### config.mk
export PLATFORM = asap7
export DESIGN_NAME = debug_trace_capture
export DESIGN_NICKNAME = d
export VERILOG_FILES = /design/src/rtl/debug_trace_pkg.sv /design/src/rtl/debug_trace_ram.sv /design/src/rtl/debug_trace_capture.sv
export SDC_FILE = /design/constraint.sdc
export NUM_CORES = 1
export LEC_CHECK = 0
export ABC_AREA = 1
export BUFFER_PORTS_ARGS = -buffer_cell BUFx2_ASAP7_75t_R
export CORE_UTILIZATION = 53
export CORNER = TC
export CTS_CLUSTER_SIZE = 16
export DETAILED_ROUTE_END_ITERATION = 6
export GPL_TIMING_DRIVEN = 0
export PLACE_DENSITY = 0.85
export SLEW_MARGIN = 15
export SYNTH_ARGS = -nofsm -noshare
export SYNTH_HDL_FRONTEND = slang
export SYNTH_SLANG_ARGS = --single-unit
### constraint.sdc
# times in ps, capacitances in fF
create_clock -name sys_clk -period 1029 [get_ports sys_clk]
set_input_delay 205.8 -clock sys_clk [delete_from_list [all_inputs] [get_ports sys_clk]]
set_output_delay 205.8 -clock sys_clk [all_outputs]
set_load 1 [all_outputs]
### src/rtl/debug_trace_pkg.sv
// Shared types and constants for the debug trace capture unit.
package debug_trace_pkg;

   typedef enum logic [1:0] {
      ST_IDLE  = 2'd0,
      ST_ARMED = 2'd1,
      ST_POST  = 2'd2,
      ST_READ  = 2'd3
   } trace_state_e;

   localparam logic [1:0] TRIG_NONE = 2'd0;
   localparam logic [1:0] TRIG_EQ   = 2'd1;
   localparam logic [1:0] TRIG_CHG  = 2'd2;
   localparam logic [1:0] TRIG_IMM  = 2'd3;

   function automatic logic trig_hit(input logic [1:0] mode, input logic is_eq,
                                     input logic is_chg, input logic is_first);
      logic hit;
      case (mode)
         TRIG_NONE: hit = 1'b0;
         TRIG_EQ:   hit = is_eq;
         TRIG_CHG:  hit = is_chg;
         TRIG_IMM:  hit = is_first;
         default:   hit = 1'b0;
      endcase
      return hit;
   endfunction

endpackage

### src/rtl/debug_trace_ram.sv
// Trace storage: synchronous write, combinational read; no reset on the array.
module debug_trace_ram #(
   parameter int DATA_W = 8,
   parameter int DEPTH  = 16,
   localparam int ADDR_W = $clog2(DEPTH)
) (
   input  logic              sys_clk,
   input  logic              wr_en,
   input  logic [ADDR_W-1:0] wr_addr,
   input  logic [DATA_W-1:0] wr_data,
   input  logic [ADDR_W-1:0] rd_addr,
   output logic [DATA_W-1:0] rd_data
);

   logic [DATA_W-1:0] mem_r [DEPTH];

   // Write port
   always_ff @(posedge sys_clk) begin
      if (wr_en) begin
         mem_r[wr_addr] <= wr_data;
      end
   end

   assign rd_data = mem_r[rd_addr];

endmodule

### src/rtl/debug_trace_capture.sv
// Multi-channel debug capture: circular trace of one channel, trigger + post window,
// oldest-first drain over a valid/ready port.
module debug_trace_capture
   import debug_trace_pkg::*;
#(
   parameter int DATA_W       = 8,
   parameter int NUM_CH       = 4,
   parameter int DEPTH        = 16,
   parameter int POST_SAMPLES = 4,
   localparam int CH_W   = $clog2(NUM_CH),
   localparam int ADDR_W = $clog2(DEPTH),
   localparam int CNT_W  = $clog2(DEPTH) + 1
) (
   input  logic                     sys_clk,
   input  logic                     sys_rst_n,
   input  logic                     test_mode,
   input  logic [NUM_CH*DATA_W-1:0] ch_data,
   input  logic [NUM_CH-1:0]        ch_valid,
   input  logic [CH_W-1:0]          ch_sel,
   input  logic [1:0]               trig_mode,
   input  logic [DATA_W-1:0]        trig_value,
   input  logic                     rd_ready,
   output logic                     rd_valid,
   output logic [DATA_W-1:0]        rd_data,
   output logic                     rd_last,
   output logic [1:0]               state_o,
   output logic                     wrapped,
   output logic [DATA_W-1:0]        debug_output
);

   trace_state_e      state_r;
   logic              tm_r;
   logic [CH_W-1:0]   sel_r;
   logic [ADDR_W-1:0] wr_ptr_r;
   logic [CNT_W-1:0]  count_r;
   logic [CNT_W-1:0]  post_cnt_r;
   logic [CNT_W-1:0]  rd_idx_r;
   logic [DATA_W-1:0] prev_r;
   logic              prev_vld_r;
   logic              rd_valid_r;
   logic              rd_last_r;
   logic [DATA_W-1:0] rd_data_r;
   logic              wrapped_r;
   logic [DATA_W-1:0] dbg_r;

   logic [DATA_W-1:0] ch_arr_s [NUM_CH];
   logic [DATA_W-1:0] sample_s;
   logic              accept_s;
   logic              hit_s;
   logic [CNT_W-1:0]  rd_idx_nxt_s;
   logic [ADDR_W-1:0] rd_addr_s;
   logic              last_nxt_s;
   logic [DATA_W-1:0] ram_rd_s;

   for (genvar k = 0; k < NUM_CH; k++) begin : g_ch
      assign ch_arr_s[k] = ch_data[k*DATA_W +: DATA_W];
   end

   assign sample_s = ch_arr_s[sel_r];
   assign accept_s = ((state_r == ST_ARMED) || (state_r == ST_POST)) && ch_valid[sel_r];
   assign hit_s    = trig_hit(trig_mode, sample_s == trig_value,
                              prev_vld_r && (sample_s != prev_r), !prev_vld_r);

   // While a word is presented, the RAM already looks up the one after it.
   assign rd_idx_nxt_s = rd_valid_r ? (rd_idx_r + CNT_W'(1)) : rd_idx_r;
   assign rd_addr_s    = wr_ptr_r - count_r[ADDR_W-1:0] + rd_idx_nxt_s[ADDR_W-1:0];
   assign last_nxt_s   = (rd_idx_nxt_s == (count_r - CNT_W'(1)));

   debug_trace_ram #(
      .DATA_W (DATA_W),
      .DEPTH  (DEPTH)
   ) u_ram (
      .sys_clk (sys_clk),
      .wr_en   (accept_s),
      .wr_addr (wr_ptr_r),
      .wr_data (sample_s),
      .rd_addr (rd_addr_s),
      .rd_data (ram_rd_s)
   );

   // Capture FSM, write pointer bookkeeping and readout skid register
   always_ff @(posedge sys_clk or negedge sys_rst_n) begin
      if (!sys_rst_n) begin
         state_r    <= ST_IDLE;
         tm_r       <= 1'b0;
         sel_r      <= '0;
         wr_ptr_r   <= '0;
         count_r    <= '0;
         post_cnt_r <= '0;
         rd_idx_r   <= '0;
         prev_r     <= '0;
         prev_vld_r <= 1'b0;
         rd_valid_r <= 1'b0;
         rd_last_r  <= 1'b0;
         rd_data_r  <= '0;
         wrapped_r  <= 1'b0;
         dbg_r      <= '0;
      end else begin
         tm_r <= test_mode;
         // A write still lands when test_mode falls in the same cycle.
         if (accept_s) begin
            wr_ptr_r   <= wr_ptr_r + ADDR_W'(1);
            count_r    <= (count_r == CNT_W'(DEPTH)) ? count_r : (count_r + CNT_W'(1));
            wrapped_r  <= wrapped_r | (count_r == CNT_W'(DEPTH));
            dbg_r      <= sample_s;
            prev_r     <= sample_s;
            prev_vld_r <= 1'b1;
         end
         case (state_r)
            ST_IDLE: begin
               if (test_mode && !tm_r) begin
                  state_r    <= ST_ARMED;
                  sel_r      <= ch_sel;
                  wr_ptr_r   <= '0;
                  count_r    <= '0;
                  post_cnt_r <= '0;
                  rd_idx_r   <= '0;
                  prev_r     <= '0;
                  prev_vld_r <= 1'b0;
                  wrapped_r  <= 1'b0;
               end
            end
            ST_ARMED: begin
               if (!test_mode) begin
                  state_r <= ST_IDLE;
               end else if (accept_s && hit_s) begin
                  if (POST_SAMPLES == 0) begin
                     state_r <= ST_READ;
                  end else begin
                     state_r <= ST_POST;
                  end
               end
            end
            ST_POST: begin
               if (!test_mode) begin
                  state_r <= ST_IDLE;
               end else if (accept_s) begin
                  post_cnt_r <= post_cnt_r + CNT_W'(1);
                  if ((post_cnt_r + CNT_W'(1)) == CNT_W'(POST_SAMPLES)) begin
                     state_r <= ST_READ;
                  end
               end
            end
            ST_READ: begin
               if (!test_mode) begin
                  state_r    <= ST_IDLE;
                  rd_valid_r <= 1'b0;
                  rd_last_r  <= 1'b0;
               end else if (rd_valid_r && rd_ready && rd_last_r) begin
                  state_r    <= ST_IDLE;
                  rd_valid_r <= 1'b0;
                  rd_last_r  <= 1'b0;
               end else if (!rd_valid_r || rd_ready) begin
                  rd_valid_r <= 1'b1;
                  rd_idx_r   <= rd_idx_nxt_s;
                  rd_data_r  <= ram_rd_s;
                  rd_last_r  <= last_nxt_s;
               end
            end
            default: begin
               state_r    <= ST_IDLE;
               rd_valid_r <= 1'b0;
               rd_last_r  <= 1'b0;
            end
         endcase
      end
   end

   assign rd_valid     = rd_valid_r;
   assign rd_data      = rd_data_r;
   assign rd_last      = rd_last_r;
   assign state_o      = state_r;
   assign wrapped      = wrapped_r;
   assign debug_output = dbg_r;

endmodule
Word-level counts from Yosys, hierarchy flattened
Memory sizes are Yosys's and may differ from the RTL's. A register that Yosys moved wholly into a read port is not among the register bits. Cells that the tools add are included.

$add $sub $neg: 7. Multipliers: 0. Divide/modulo/power cells: 0. Magnitude comparators: 2. Equal/unequal tests: 22. Shift operators: 0. Muxes and demuxes: 48. Bitwise operators: 3. Reductions and logical operators: 22.

Operators by type and width (count): $mux 5 (11); $mux 8 (5); $pmux 5 s2 (2); $bmux 8 s2 (1); $mux 2 (8); $add 5x1->5 const B (3); $mux 1 (15); $mux 4 (3); $ne 2x2->1 const B (6); $reduce_and 5->1 (2); $eq 2x2->1 const B (4); $eq 8x8->1 (1); $ne 8x8->1 (1); $pmux 2 s4 (1); $reduce_and 4->1 (2); $logic_and 1x1->1 (6); $ne 3x2->1 const B (2); $ne 3x3->1 const B (2); $eq 5x3->1 const B (1); $eq 5x5->1 (1); $eq 5x5->1 const B (1); $sub 5x1->5 const B (1); $add 4x1->4 const B (1); $add 4x4->4 (1); other kinds (15) (23).

Bits in registers: 44. Latch bits: 0. Memory bits (writable): 128. ROM bits: 0. Input bits: 52. Output and inout port bits: 21. Word-level logic and storage cells: 118. Memories: 1.

Memories: u_ram.mem_r (depth 16, width 8, read ports 1, clocked after memory_dff 1, wr ports 1, line debug_trace_ram.sv:15) `logic [DATA_W-1:0] mem_r [DEPTH];`.

Depth between registers and ports, before layout
Gate-level depths: netlist of the first run.

Depth in word-level cells: 11. Gate-level depth with buffers: 16. Gate-level depth less buffers: 14.

Cells and area by module
From an unflattened synthesis of the first run, not the netlist that was laid out.

Cells, all modules: 1193. Area, all modules: 155.350 sq um.

By module, submodules not included: debug_trace_ram (times used 1, cells an instance 699, area an instance 93.808 sq um, seq. area each 37.325 sq um); debug_trace_capture (times used 1, cells an instance 494, area an instance 61.542 sq um, seq. area each 19.712 sq um).

Least setup slack after synthesis of the first run
Ideal clock, no wire load.

Path type: register to register. Start point: reg wr_ptr_r[1]. End point: reg rd_data_r[7], in the netlist rd_data[7] (read register of u_ram.mem_r). Data arrival time: 473.1 ps. Required time: 1005.2 ps. Path slack: 532.1 ps. Cell stages (with the launch flop): 11. Path buffers: 2. Clock period less this slack: 496.9 ps. Cells stage by stage: DFFASRHQNx1 -> INVx1 -> FAx1 -> FAx1 -> FAx1 -> BUFx2 -> INVx1 -> BUFx2 -> AOI21x1 -> AOI21x1 -> AOI21x1.

Word-level cells in the longest chain between the ends: 2.

Ends and longest elaborated chain: start, declared (line debug_trace_capture.sv:34) `logic [ADDR_W-1:0] wr_ptr_r;`; start signal, assigned (line debug_trace_capture.sv:102) `wr_ptr_r <= wr_ptr_r + ADDR_W'(1);`; $sub 4x4->4 (line debug_trace_capture.sv:66) `assign rd_addr_s = wr_ptr_r - count_r[ADDR_W-1:0] + rd_idx_nxt_s[ADDR_W-1:0];`; $add 4x4->4 (line debug_trace_capture.sv:66); end, declared (line debug_trace_capture.sv:42) `logic [DATA_W-1:0] rd_data_r;`.

No other way between the ends. A chain may end at the register's enable or synchronous reset.

Worst setup path in the final report of the first run
Start point: reg wr_ptr_r[1]. End point: reg rd_data_r[6], in the netlist rd_data[6] (read register of u_ram.mem_r).

Same word-level chain as after synthesis.

==> impl_metrics.yaml, run 1 <==
synthesis:
  synth_fa_ha_area_frac: 0.00541
  synth_xor_area_frac: 0.0330
  synth_comb_area_leader: "compound AO/OA/AOI/OAI gates"
  netlist.top_cell.by_area: "DFFHQNx1"
  ys_seq_area_frac: 0.378
  synth_cell_type_count: 37
  yosysWarnings: 1
  synthCells: 1183
  post_synth.cell_area_avg_um2: 0.128
  synth.cell_area_um2: 151
  yosysTopAreaCellShare: 0.247
  synth-compound-area-share: 0.260
  netlist_top_cells_area: "DFFHQNx1 (25%), DFFASRHQNx1 (13%), AO21x1 (12%), NOR2x1 (11%), AOI21x1 (6.3%)"
  synth_seq_cells: 180
  synth-simple-area-share: 0.236
drt:
  dr.pass1.iters: 4
  routed_wirelength_um: 3150
  vias: 10449
  viasPerCell: 7.15
  drt-initial-drc-count: 214
  drc: 0
  wire_per_inst_um: 2.15
  antenna_left: 0
placement:
  place_hpwl_um: 2370
  portBuffers: 72
  routabilityCongestion: 0.608
sta:
  setup_violations: 0
  rsz0062_at_grt: "no"
  tns_ps: 0
  tightest_slew_ps: 251
  fin_worst_skew_ps: 7.92
  relSlewSlack: 0.214
  hold_viol: 0
  timing.fmax_ghz: 1.72
  maxSlewViolCount: 0
  min_period_over_period: 0.563
  fin_crit_ps: 580
global_routing:
  grt_pass1_wl_um: 4950
  grt_overflow: 0
  grt_pass1_vias: 9698
  grt_usage: 0.108
  grt_max_degree: 53
setup_path:
  worstSetupPathDepth: 10
  critical_path.cell_chain: "INVx1 > FAx1 > FAx1 > FAx1 > BUFx2 > INVx1 > BUFx2 > AOI21x1 > OAI21x1 > AOI21x1"
  cp_slowest_cell: "FAx1"
  r2r_cells: 10
  rrSetupSlack_ps: 449
  path_delay_family: "buffers and inverters"
  critPathCaptureType: "register"
  path_class: "reg2reg"
  crit_top_cell: "FAx1"
  r2r_start: "wr_ptr_r[1]"
  cp_slowest_stage_delay_ps: 89
  cp.required_ps: 1097
  path_max_fanout: 10
  arrival_ps: 648
  cp-start-kind: "register"
  reg2reg_to: "rd_data[6]"
  crit_end: "rd_data[6]"
  critPathBufInv: 4
  startpoint: "wr_ptr_r[1]"
die:
  coreArea_um2: 281
  die_area_um2: 356
  die_w_um: 18.9
  fp.dieH_um: 18.9
  row_count: 62
  initial_core_util: 0.537
  io_pins: 73
finish:
  n_antenna_cell: 0
  final_common_cell: "AO21x1"
  final_cell_mix: "AO21x1 (201), NOR2x1 (197), DFFHQNx1 (128)"
  nets: 1381
  syn2layout_area_growth_pct: 11.4
  layout-drive-gt1-share: 0.229
clock_network:
  cts_setup_buffers: 0
  ctsResizeCount: 0
  cts_root_buf: "BUFx4"
  clockBufferDepth: 2
  cts_tree: "done"
  hold_buffers: 0
  clkLatencyLatePin_ps: 88
  numCtsBuffers: 17
  cts.clk_slew.worst_paths_ps: 23
  numClockSinks: 180
  h-tree-depth: 4
job:
  drv_cap: 0
worst_hold_path:
  hold_start: "post_cnt_r[3]"
  hold_class: "reg2reg"
outcome:
  status: "completed"
per-stage QoR:
stage                     hold WS, ps  cells   util  cell area, µm²  setup WS [ps]
after detailed placement         63.0   1430  0.576             162            456
after floorplan                  59.1   1234      -             153            532
after global placement           61.4   1430  0.576             162            470
after CTS                        62.5   1462  0.598             168            451
after global routing             64.0   1462  0.598             168            433
final                            61.8   1462  0.598             168            449
synthesized netlist by cell type (all sizes together):
cell type    n
XNOR2        3
AO21       205
OAI21       50
AND3        36
XOR2        28
NAND2       86
OR3         19
AND4         2
NOR2       200
BUF         77
OR5          1
NOR3         3
AOI21       82
AO32         6
DFFASRHQN   52
INV        111
OAI22        2
AND2        38
DFFHQN     128
AOI22        8
OA211        3
NAND3        6
TIEHI        1
OA21        32
FA           4
cell families (layout without fill, tap and decap cells):
| kind of cell | Yosys count | in the layout |
|---|---|---|
| fa+ha+maj | 4 | 4 |
| compound gates | 388 | 388 |
| simple gates | 391 | 391 |
| buf+inv | 188 | 292 |
| flops | 180 | 180 |
| xor+xnor | 31 | 31 |
| other cells | 1 | 52 |
per-layer routing:
layer	vias up	track usage	wire (µm)
M1	4076	-	-
M7	-	0	0
M2	5689	0.255	1150
M5	2	0.0179	39
M3	631	0.223	1580
M4	51	0.0291	377
M6	0	0	0
worst min path at each step:
stage                    end  cells after the start
3_5_place_dp   post_cnt_r[3]                      1
6_report       post_cnt_r[3]                      1
4_1_cts        post_cnt_r[3]                      1
2_1_floorplan  post_cnt_r[4]                      1
3_3_place_gp   post_cnt_r[4]                      1
5_1_grt        post_cnt_r[3]                      1
flip-flops by register name (all words and copies together), names as in the netlist:
signal	count
debug_output	8
prev_r	8
state_o	2
count_r	5
prev_vld_r	1
wrapped	1
tm_r	1
rd_data	8
wr_ptr_r	4
u_ram.mem_r	128
rd_last	1
sel_r	2
rd_idx_r	5
post_cnt_r	5
rd_valid	1
area by class of cell:
cell class,instances,area (µm²)
fill,1347,113
multi-input combinational,814,80.5
sequential,180,57.0
buffer,77,8.21
timing repair buffer,72,5.25
inverter,111,5.06
clock buffer,19,3.92
tap,124,3.62
tie,52,2.27
clock inverter,13,2.23
Power of run 1 is not shown: default switching activity piles up to over one toggle a cycle in this logic, so the estimate is an artifact.
==> run 2: changes to the inputs <==
--- a/config.mk
+++ b/config.mk
@@ -12,7 +12,7 @@
 export CTS_CLUSTER_SIZE = 16
 export DETAILED_ROUTE_END_ITERATION = 6
 export GPL_TIMING_DRIVEN = 0
-export PLACE_DENSITY = 0.85
+export PLACE_DENSITY = 0.88
 export SLEW_MARGIN = 15
 export SYNTH_ARGS = -nofsm -noshare
 export SYNTH_HDL_FRONTEND = slang
==> constraint.sdc (replaced) <==
# times in ps, capacitances in fF
create_clock -name sys_clk -period 530 [get_ports sys_clk]
set_input_delay 106 -clock sys_clk [delete_from_list [all_inputs] [get_ports sys_clk]]
set_output_delay 106 -clock sys_clk [all_outputs]
set_load 1 [all_outputs]
==> impl_metrics.yaml, run 2 (synthesized netlist as in run 1, its figures left out) <==
finish:
  layout-drive-gt1-share: 0.232
  n_antenna_cell: 0
  stdcell_area_um2: 170
  nets: 1383
  fillers: 1305
  top_register: "u_ram.mem_r"
  largest_reg_flops: 128
  final_cell_mix: "AO21x1 (201), NOR2x1 (197), DFFHQNx1 (128)"
  syn2layout_area_growth_pct: 12.5
  final_common_cell: "AO21x1"
sta:
  fin_worst_skew_ps: 8.80
  hold_viol: 0
  relSlewSlack: 0.193
  fin_crit_ps: 512
  tightest_slew_ps: 258
  setup_violations: 0
  maxSlewViolCount: 0
  timing.fmax_ghz: 1.95
  min_period_over_period: 0.966
  rsz0062_at_grt: "no"
drt:
  wire_per_inst_um: 2.19
  routed_wirelength_um: 3200
  antenna_left: 0
  drc: 0
  drt-initial-drc-count: 174
  viasPerCell: 7.29
  dr.pass1.iters: 3
  vias: 10668
placement:
  portBuffers: 72
  place_area_um2: 162
  place_hpwl_um: 2370
  routabilityCongestion: 0.592
setup_path:
  rrSetupSlack_ps: 18
  r2r_cells: 13
  critical_path.cell_chain: "NOR2x1 > AND2x2 > XOR2x2 > INVx1 > FAx1 > FAx1 > XOR2x2 > XOR2x2 > XNOR2x2 > BUFx2 > AOI21x1 > AOI21x1 > AOI21x1"
  cp-start-kind: "register"
  critPathBufInv: 2
  arrival_ps: 580
  path_max_fanout: 10
  critPathCaptureType: "register"
  cp_slowest_stage_delay_ps: 74
  path_delay_family: "XOR/XNOR gates"
  path_class: "reg2reg"
  reg2reg_to: "rd_data[4]"
  r2r_start: "rd_idx_r[0]"
  cp.required_ps: 598
  cp_slowest_cell: "DFFASRHQNx1"
clock_network:
  hold_buffers: 0
  cts.clk_slew.worst_paths_ps: 21
  cts_tree: "done"
  h-tree-depth: 4
  clkLatencyLatePin_ps: 91
  cts_root_buf: "BUFx4"
  numCtsBuffers: 17
  clockBufferDepth: 2
  numClockSinks: 180
outcome:
  status: "completed"
global_routing:
  grt_usage: 0.110
  grt_max_degree: 53
  grt_pass1_wl_um: 5050
  grt_pass1_vias: 9893
  grt_overflow: 0
die:
  die_area_um2: 356
  initial_core_util: 0.537
  coreArea_um2: 281
  die_w_um: 18.9
  row_count: 62
  io_pins: 73
  fp.dieH_um: 18.9
job:
  drv_cap: 0
worst_hold_path:
  hold_class: "in2reg"
  whs_endpoint: "tm_r"
  whs_path_depth: 1
  hold_start: "test_mode"
run 2: area by class of cell:
class | instances | area (µm²) | share of cell area
multi-input cells | 814 | 80.5 | 0.474
clock buffers | 19 | 3.92 | 0.0231
well taps | 124 | 3.62 | 0.0213
repair buffers | 74 | 5.42 | 0.0319
flip-flops and latches | 180 | 57.0 | 0.336
tie cells | 52 | 2.27 | 0.0134
plain buffers | 77 | 8.22 | 0.0484
inverters | 111 | 5.09 | 0.0300
clock inverters | 13 | 3.69 | 0.0217
run 2: metrics by stage:
stage | TNS (ps) | util | instances | hold WS, ps | setup slack, ps
3_5_place_dp | -238 | 0.576 | 1430 | 62.4 | -35.4
2_1_floorplan | 0 | - | 1234 | 59.1 | 33.1
6_report | 0 | 0.604 | 1464 | 27.4 | 18.1
3_3_place_gp | -198 | 0.576 | 1430 | 61.4 | -29.3
5_1_grt | 0 | 0.604 | 1464 | 24.7 | 3.68
4_1_cts | 0 | 0.603 | 1462 | 27.1 | 7.41
run 2: how the worst max path moves through the flow:
stage                      startpoint          to  cells after the start
after floorplan           wr_ptr_r[1]  rd_data[7]                     10
after global placement    wr_ptr_r[1]  rd_data[6]                     10
after detailed placement  wr_ptr_r[1]  rd_data[6]                     10
after CTS                    rd_valid  rd_data[1]                     12
after global routing      rd_idx_r[0]  rd_data[5]                     13
final                     rd_idx_r[0]  rd_data[4]                     13
run 2: what timing repair did:
| item | 4_1_cts | 5_1_grt |
|---|---|---|
| pin swaps | 1 | 2 |
| gates resized for setup | 3 | 0 |
| setup buffers | 0 | 2 |
| endpoints found under the setup margin | 8 | 8 |
run 2: per-layer routing:
metal | GRT usage | vias to the layer above | wire length, µm
M5 | 0.0169 | 4 | 53
M1 | - | 4081 | -
M7 | 0 | - | 0
M6 | 0 | 0 | 0
M2 | 0.260 | 5789 | 1140
M4 | 0.0316 | 64 | 423
M3 | 0.224 | 730 | 1580
Power of run 2 is left out for the same reason.
==> run 3: changes to the inputs <==
--- a/config.mk
+++ b/config.mk
@@ -7,12 +7,12 @@
 export LEC_CHECK = 0
 export ABC_AREA = 1
 export BUFFER_PORTS_ARGS = -buffer_cell BUFx2_ASAP7_75t_R
-export CORE_UTILIZATION = 53
+export CORE_UTILIZATION = 50
 export CORNER = TC
 export CTS_CLUSTER_SIZE = 16
 export DETAILED_ROUTE_END_ITERATION = 6
 export GPL_TIMING_DRIVEN = 0
-export PLACE_DENSITY = 0.88
+export PLACE_DENSITY = 0.84
 export SLEW_MARGIN = 15
 export SYNTH_ARGS = -nofsm -noshare
 export SYNTH_HDL_FRONTEND = slang
==> constraint.sdc (replaced) <==
# times in ps, capacitances in fF
create_clock -name sys_clk -period 460 [get_ports sys_clk]
set_input_delay 92 -clock sys_clk [delete_from_list [all_inputs] [get_ports sys_clk]]
set_output_delay 92 -clock sys_clk [all_outputs]
set_load 1 [all_outputs]
==> impl_metrics.yaml, run 3 (synthesized netlist as in run 1, its figures left out) <==
outcome:
  status: "finished with violations"
  violations: "setup timing"
setup_path:
  cp-start-kind: "register"
  cp_slowest_cell: "DFFASRHQNx1"
  critPathCaptureType: "register"
  cp.required_ps: 526
  path_max_fanout: 6
  arrival_ps: 528
  cp_slowest_stage_delay_ps: 68
  critical_path.cell_chain: "NOR2x1 > AND2x2 > XOR2x2 > INVx2 > FAx1 > FAx1 > XOR2x2 > XOR2x2 > XNOR2x2 > BUFx6f > AOI21x1 > AOI21x1 > AOI21x1"
  r2r_cells: 13
  path_class: "reg2reg"
finish:
  layout-drive-gt1-share: 0.241
  n_antenna_cell: 0
  top_register: "u_ram.mem_r"
  multi_input_area_um2: 80.5
  largest_reg_flops: 128
  final_common_cell: "AO21x1"
  nets: 1396
  syn2layout_area_growth_pct: 12.9
  final_cell_mix: "AO21x1 (201), NOR2x1 (197), DFFHQNx1 (128)"
  seqCellArea_um2: 57.0
  fillers: 1476
drt:
  antenna_left: 0
  routed_wirelength_um: 3200
  m2_length_um: 1170
  drc: 0
  wl_m4_um: 374
  viasPerCell: 7.16
  wl_m3_um: 1630
  dr.pass1.iters: 4
  vias: 10599
  wire_per_inst_um: 2.16
  drt-initial-drc-count: 170
clock_network:
  cts_tree: "done"
  numCtsBuffers: 17
  cts_root_buf: "BUFx4"
  h-tree-depth: 4
  clockBufferDepth: 2
  cts.clk_slew.worst_paths_ps: 18
  numClockSinks: 180
  clkLatencyLatePin_ps: 90
sta:
  fin_worst_skew_ps: 8.20
  setup_violations: 2
  fin_crit_ps: 462
  rsz0062_at_grt: "yes"
  hold_viol: 0
  maxSlewViolCount: 0
  fin_ws_ps: -2.34
  relSlewSlack: 0.226
  timing.fmax_ghz: 2.16
  tightest_slew_ps: 248
  min_period_over_period: 1.01
  tns_ps: -2.85
global_routing:
  grt_max_degree: 53
  grt_pass1_vias: 9781
  grt_pass1_wl_um: 5020
  grt_usage: 0.107
  use_m2: 0.248
  use_m3: 0.226
  grtUsagem4: 0.0281
  top_usage_layer: "M2"
  grt_overflow: 0
die:
  fp.dieH_um: 19.4
  initial_core_util: 0.504
  die_area_um2: 375
  die_w_um: 19.4
  io_pins: 73
  row_count: 64
  coreArea_um2: 300
placement:
  portBuffers: 72
  place_hpwl_um: 2380
  routabilityCongestion: 0.588
worst_hold_path:
  whs_path_depth: 1
  hold_class: "in2reg"
job:
  drv_cap: 0
run 3: repair_timing:
| item | CTS | global route |
|---|---|---|
| setup buffers | 8 | 7 |
| pin swaps | 15 | 3 |
| resized for setup | 11 | 3 |
| setup endpoints to repair | 8 | 8 |
| hold buffers | 0 | 0 |
run 3: layout make-up:
class                      count  area share
buffer                        77      0.0498
clock buffer                  23      0.0319
clock inverter                 9     0.00625
inverter                     111      0.0301
multi-input combinational    814       0.473
sequential                   180       0.335
tap                          128      0.0219
tie                           52      0.0134
timing repair buffer          87      0.0387
run 3: worst paths after layout:
path | endpoint | slack [ps] | start
min in group asynchronous | debug_output[6] | 49 | sys_rst_n
hold / removal | tm_r | 16 | test_mode
hold reg to reg | post_cnt_r[4] | 61 | post_cnt_r[4]
setup / recovery | rd_data[4] | -2 | rd_idx_r[0]
max in group asynchronous | rd_data[6] | 349 | sys_rst_n
setup reg to reg | rd_data[4] | -2 | rd_idx_r[0]
run 3: through the flow:
step / worst slack [ps] / util / hold slack, ps / cell area, µm² / std cells
floorplan: -0.274 / - / 59.1 / 153 / 1234
CTS: -5.72 / 0.566 / 12.7 / 170 / 1474
global placement: -42.3 / 0.541 / 61.2 / 162 / 1434
detailed placement: -47.9 / 0.541 / 61.5 / 162 / 1434
global route: -16.6 / 0.569 / 11.8 / 170 / 1481
finish: -2.34 / 0.569 / 16.3 / 170 / 1481
run 3: critical path, delay by kind of cell, from the launching register on:
family / cells / cell delay [ps]
AOI/OAI and AO/OA: 3 / 48
adders and majority gates: 2 / 100
and+or+nand+nor: 2 / 45
xor gates and xnor gates: 4 / 143
DFF: 1 / 68
buffers and inverters: 2 / 34
run 3: per-layer routing:
metal | up-vias | share of wire
M1 | 4106 | -
M2 | 5737 | 0.36
M3 | 716 | 0.51
M4 | 40 | 0.12
M5 | 0 | 0.010
M6 | 0 | 0
M7 | - | 0
Power of run 3 is left out for the same reason.
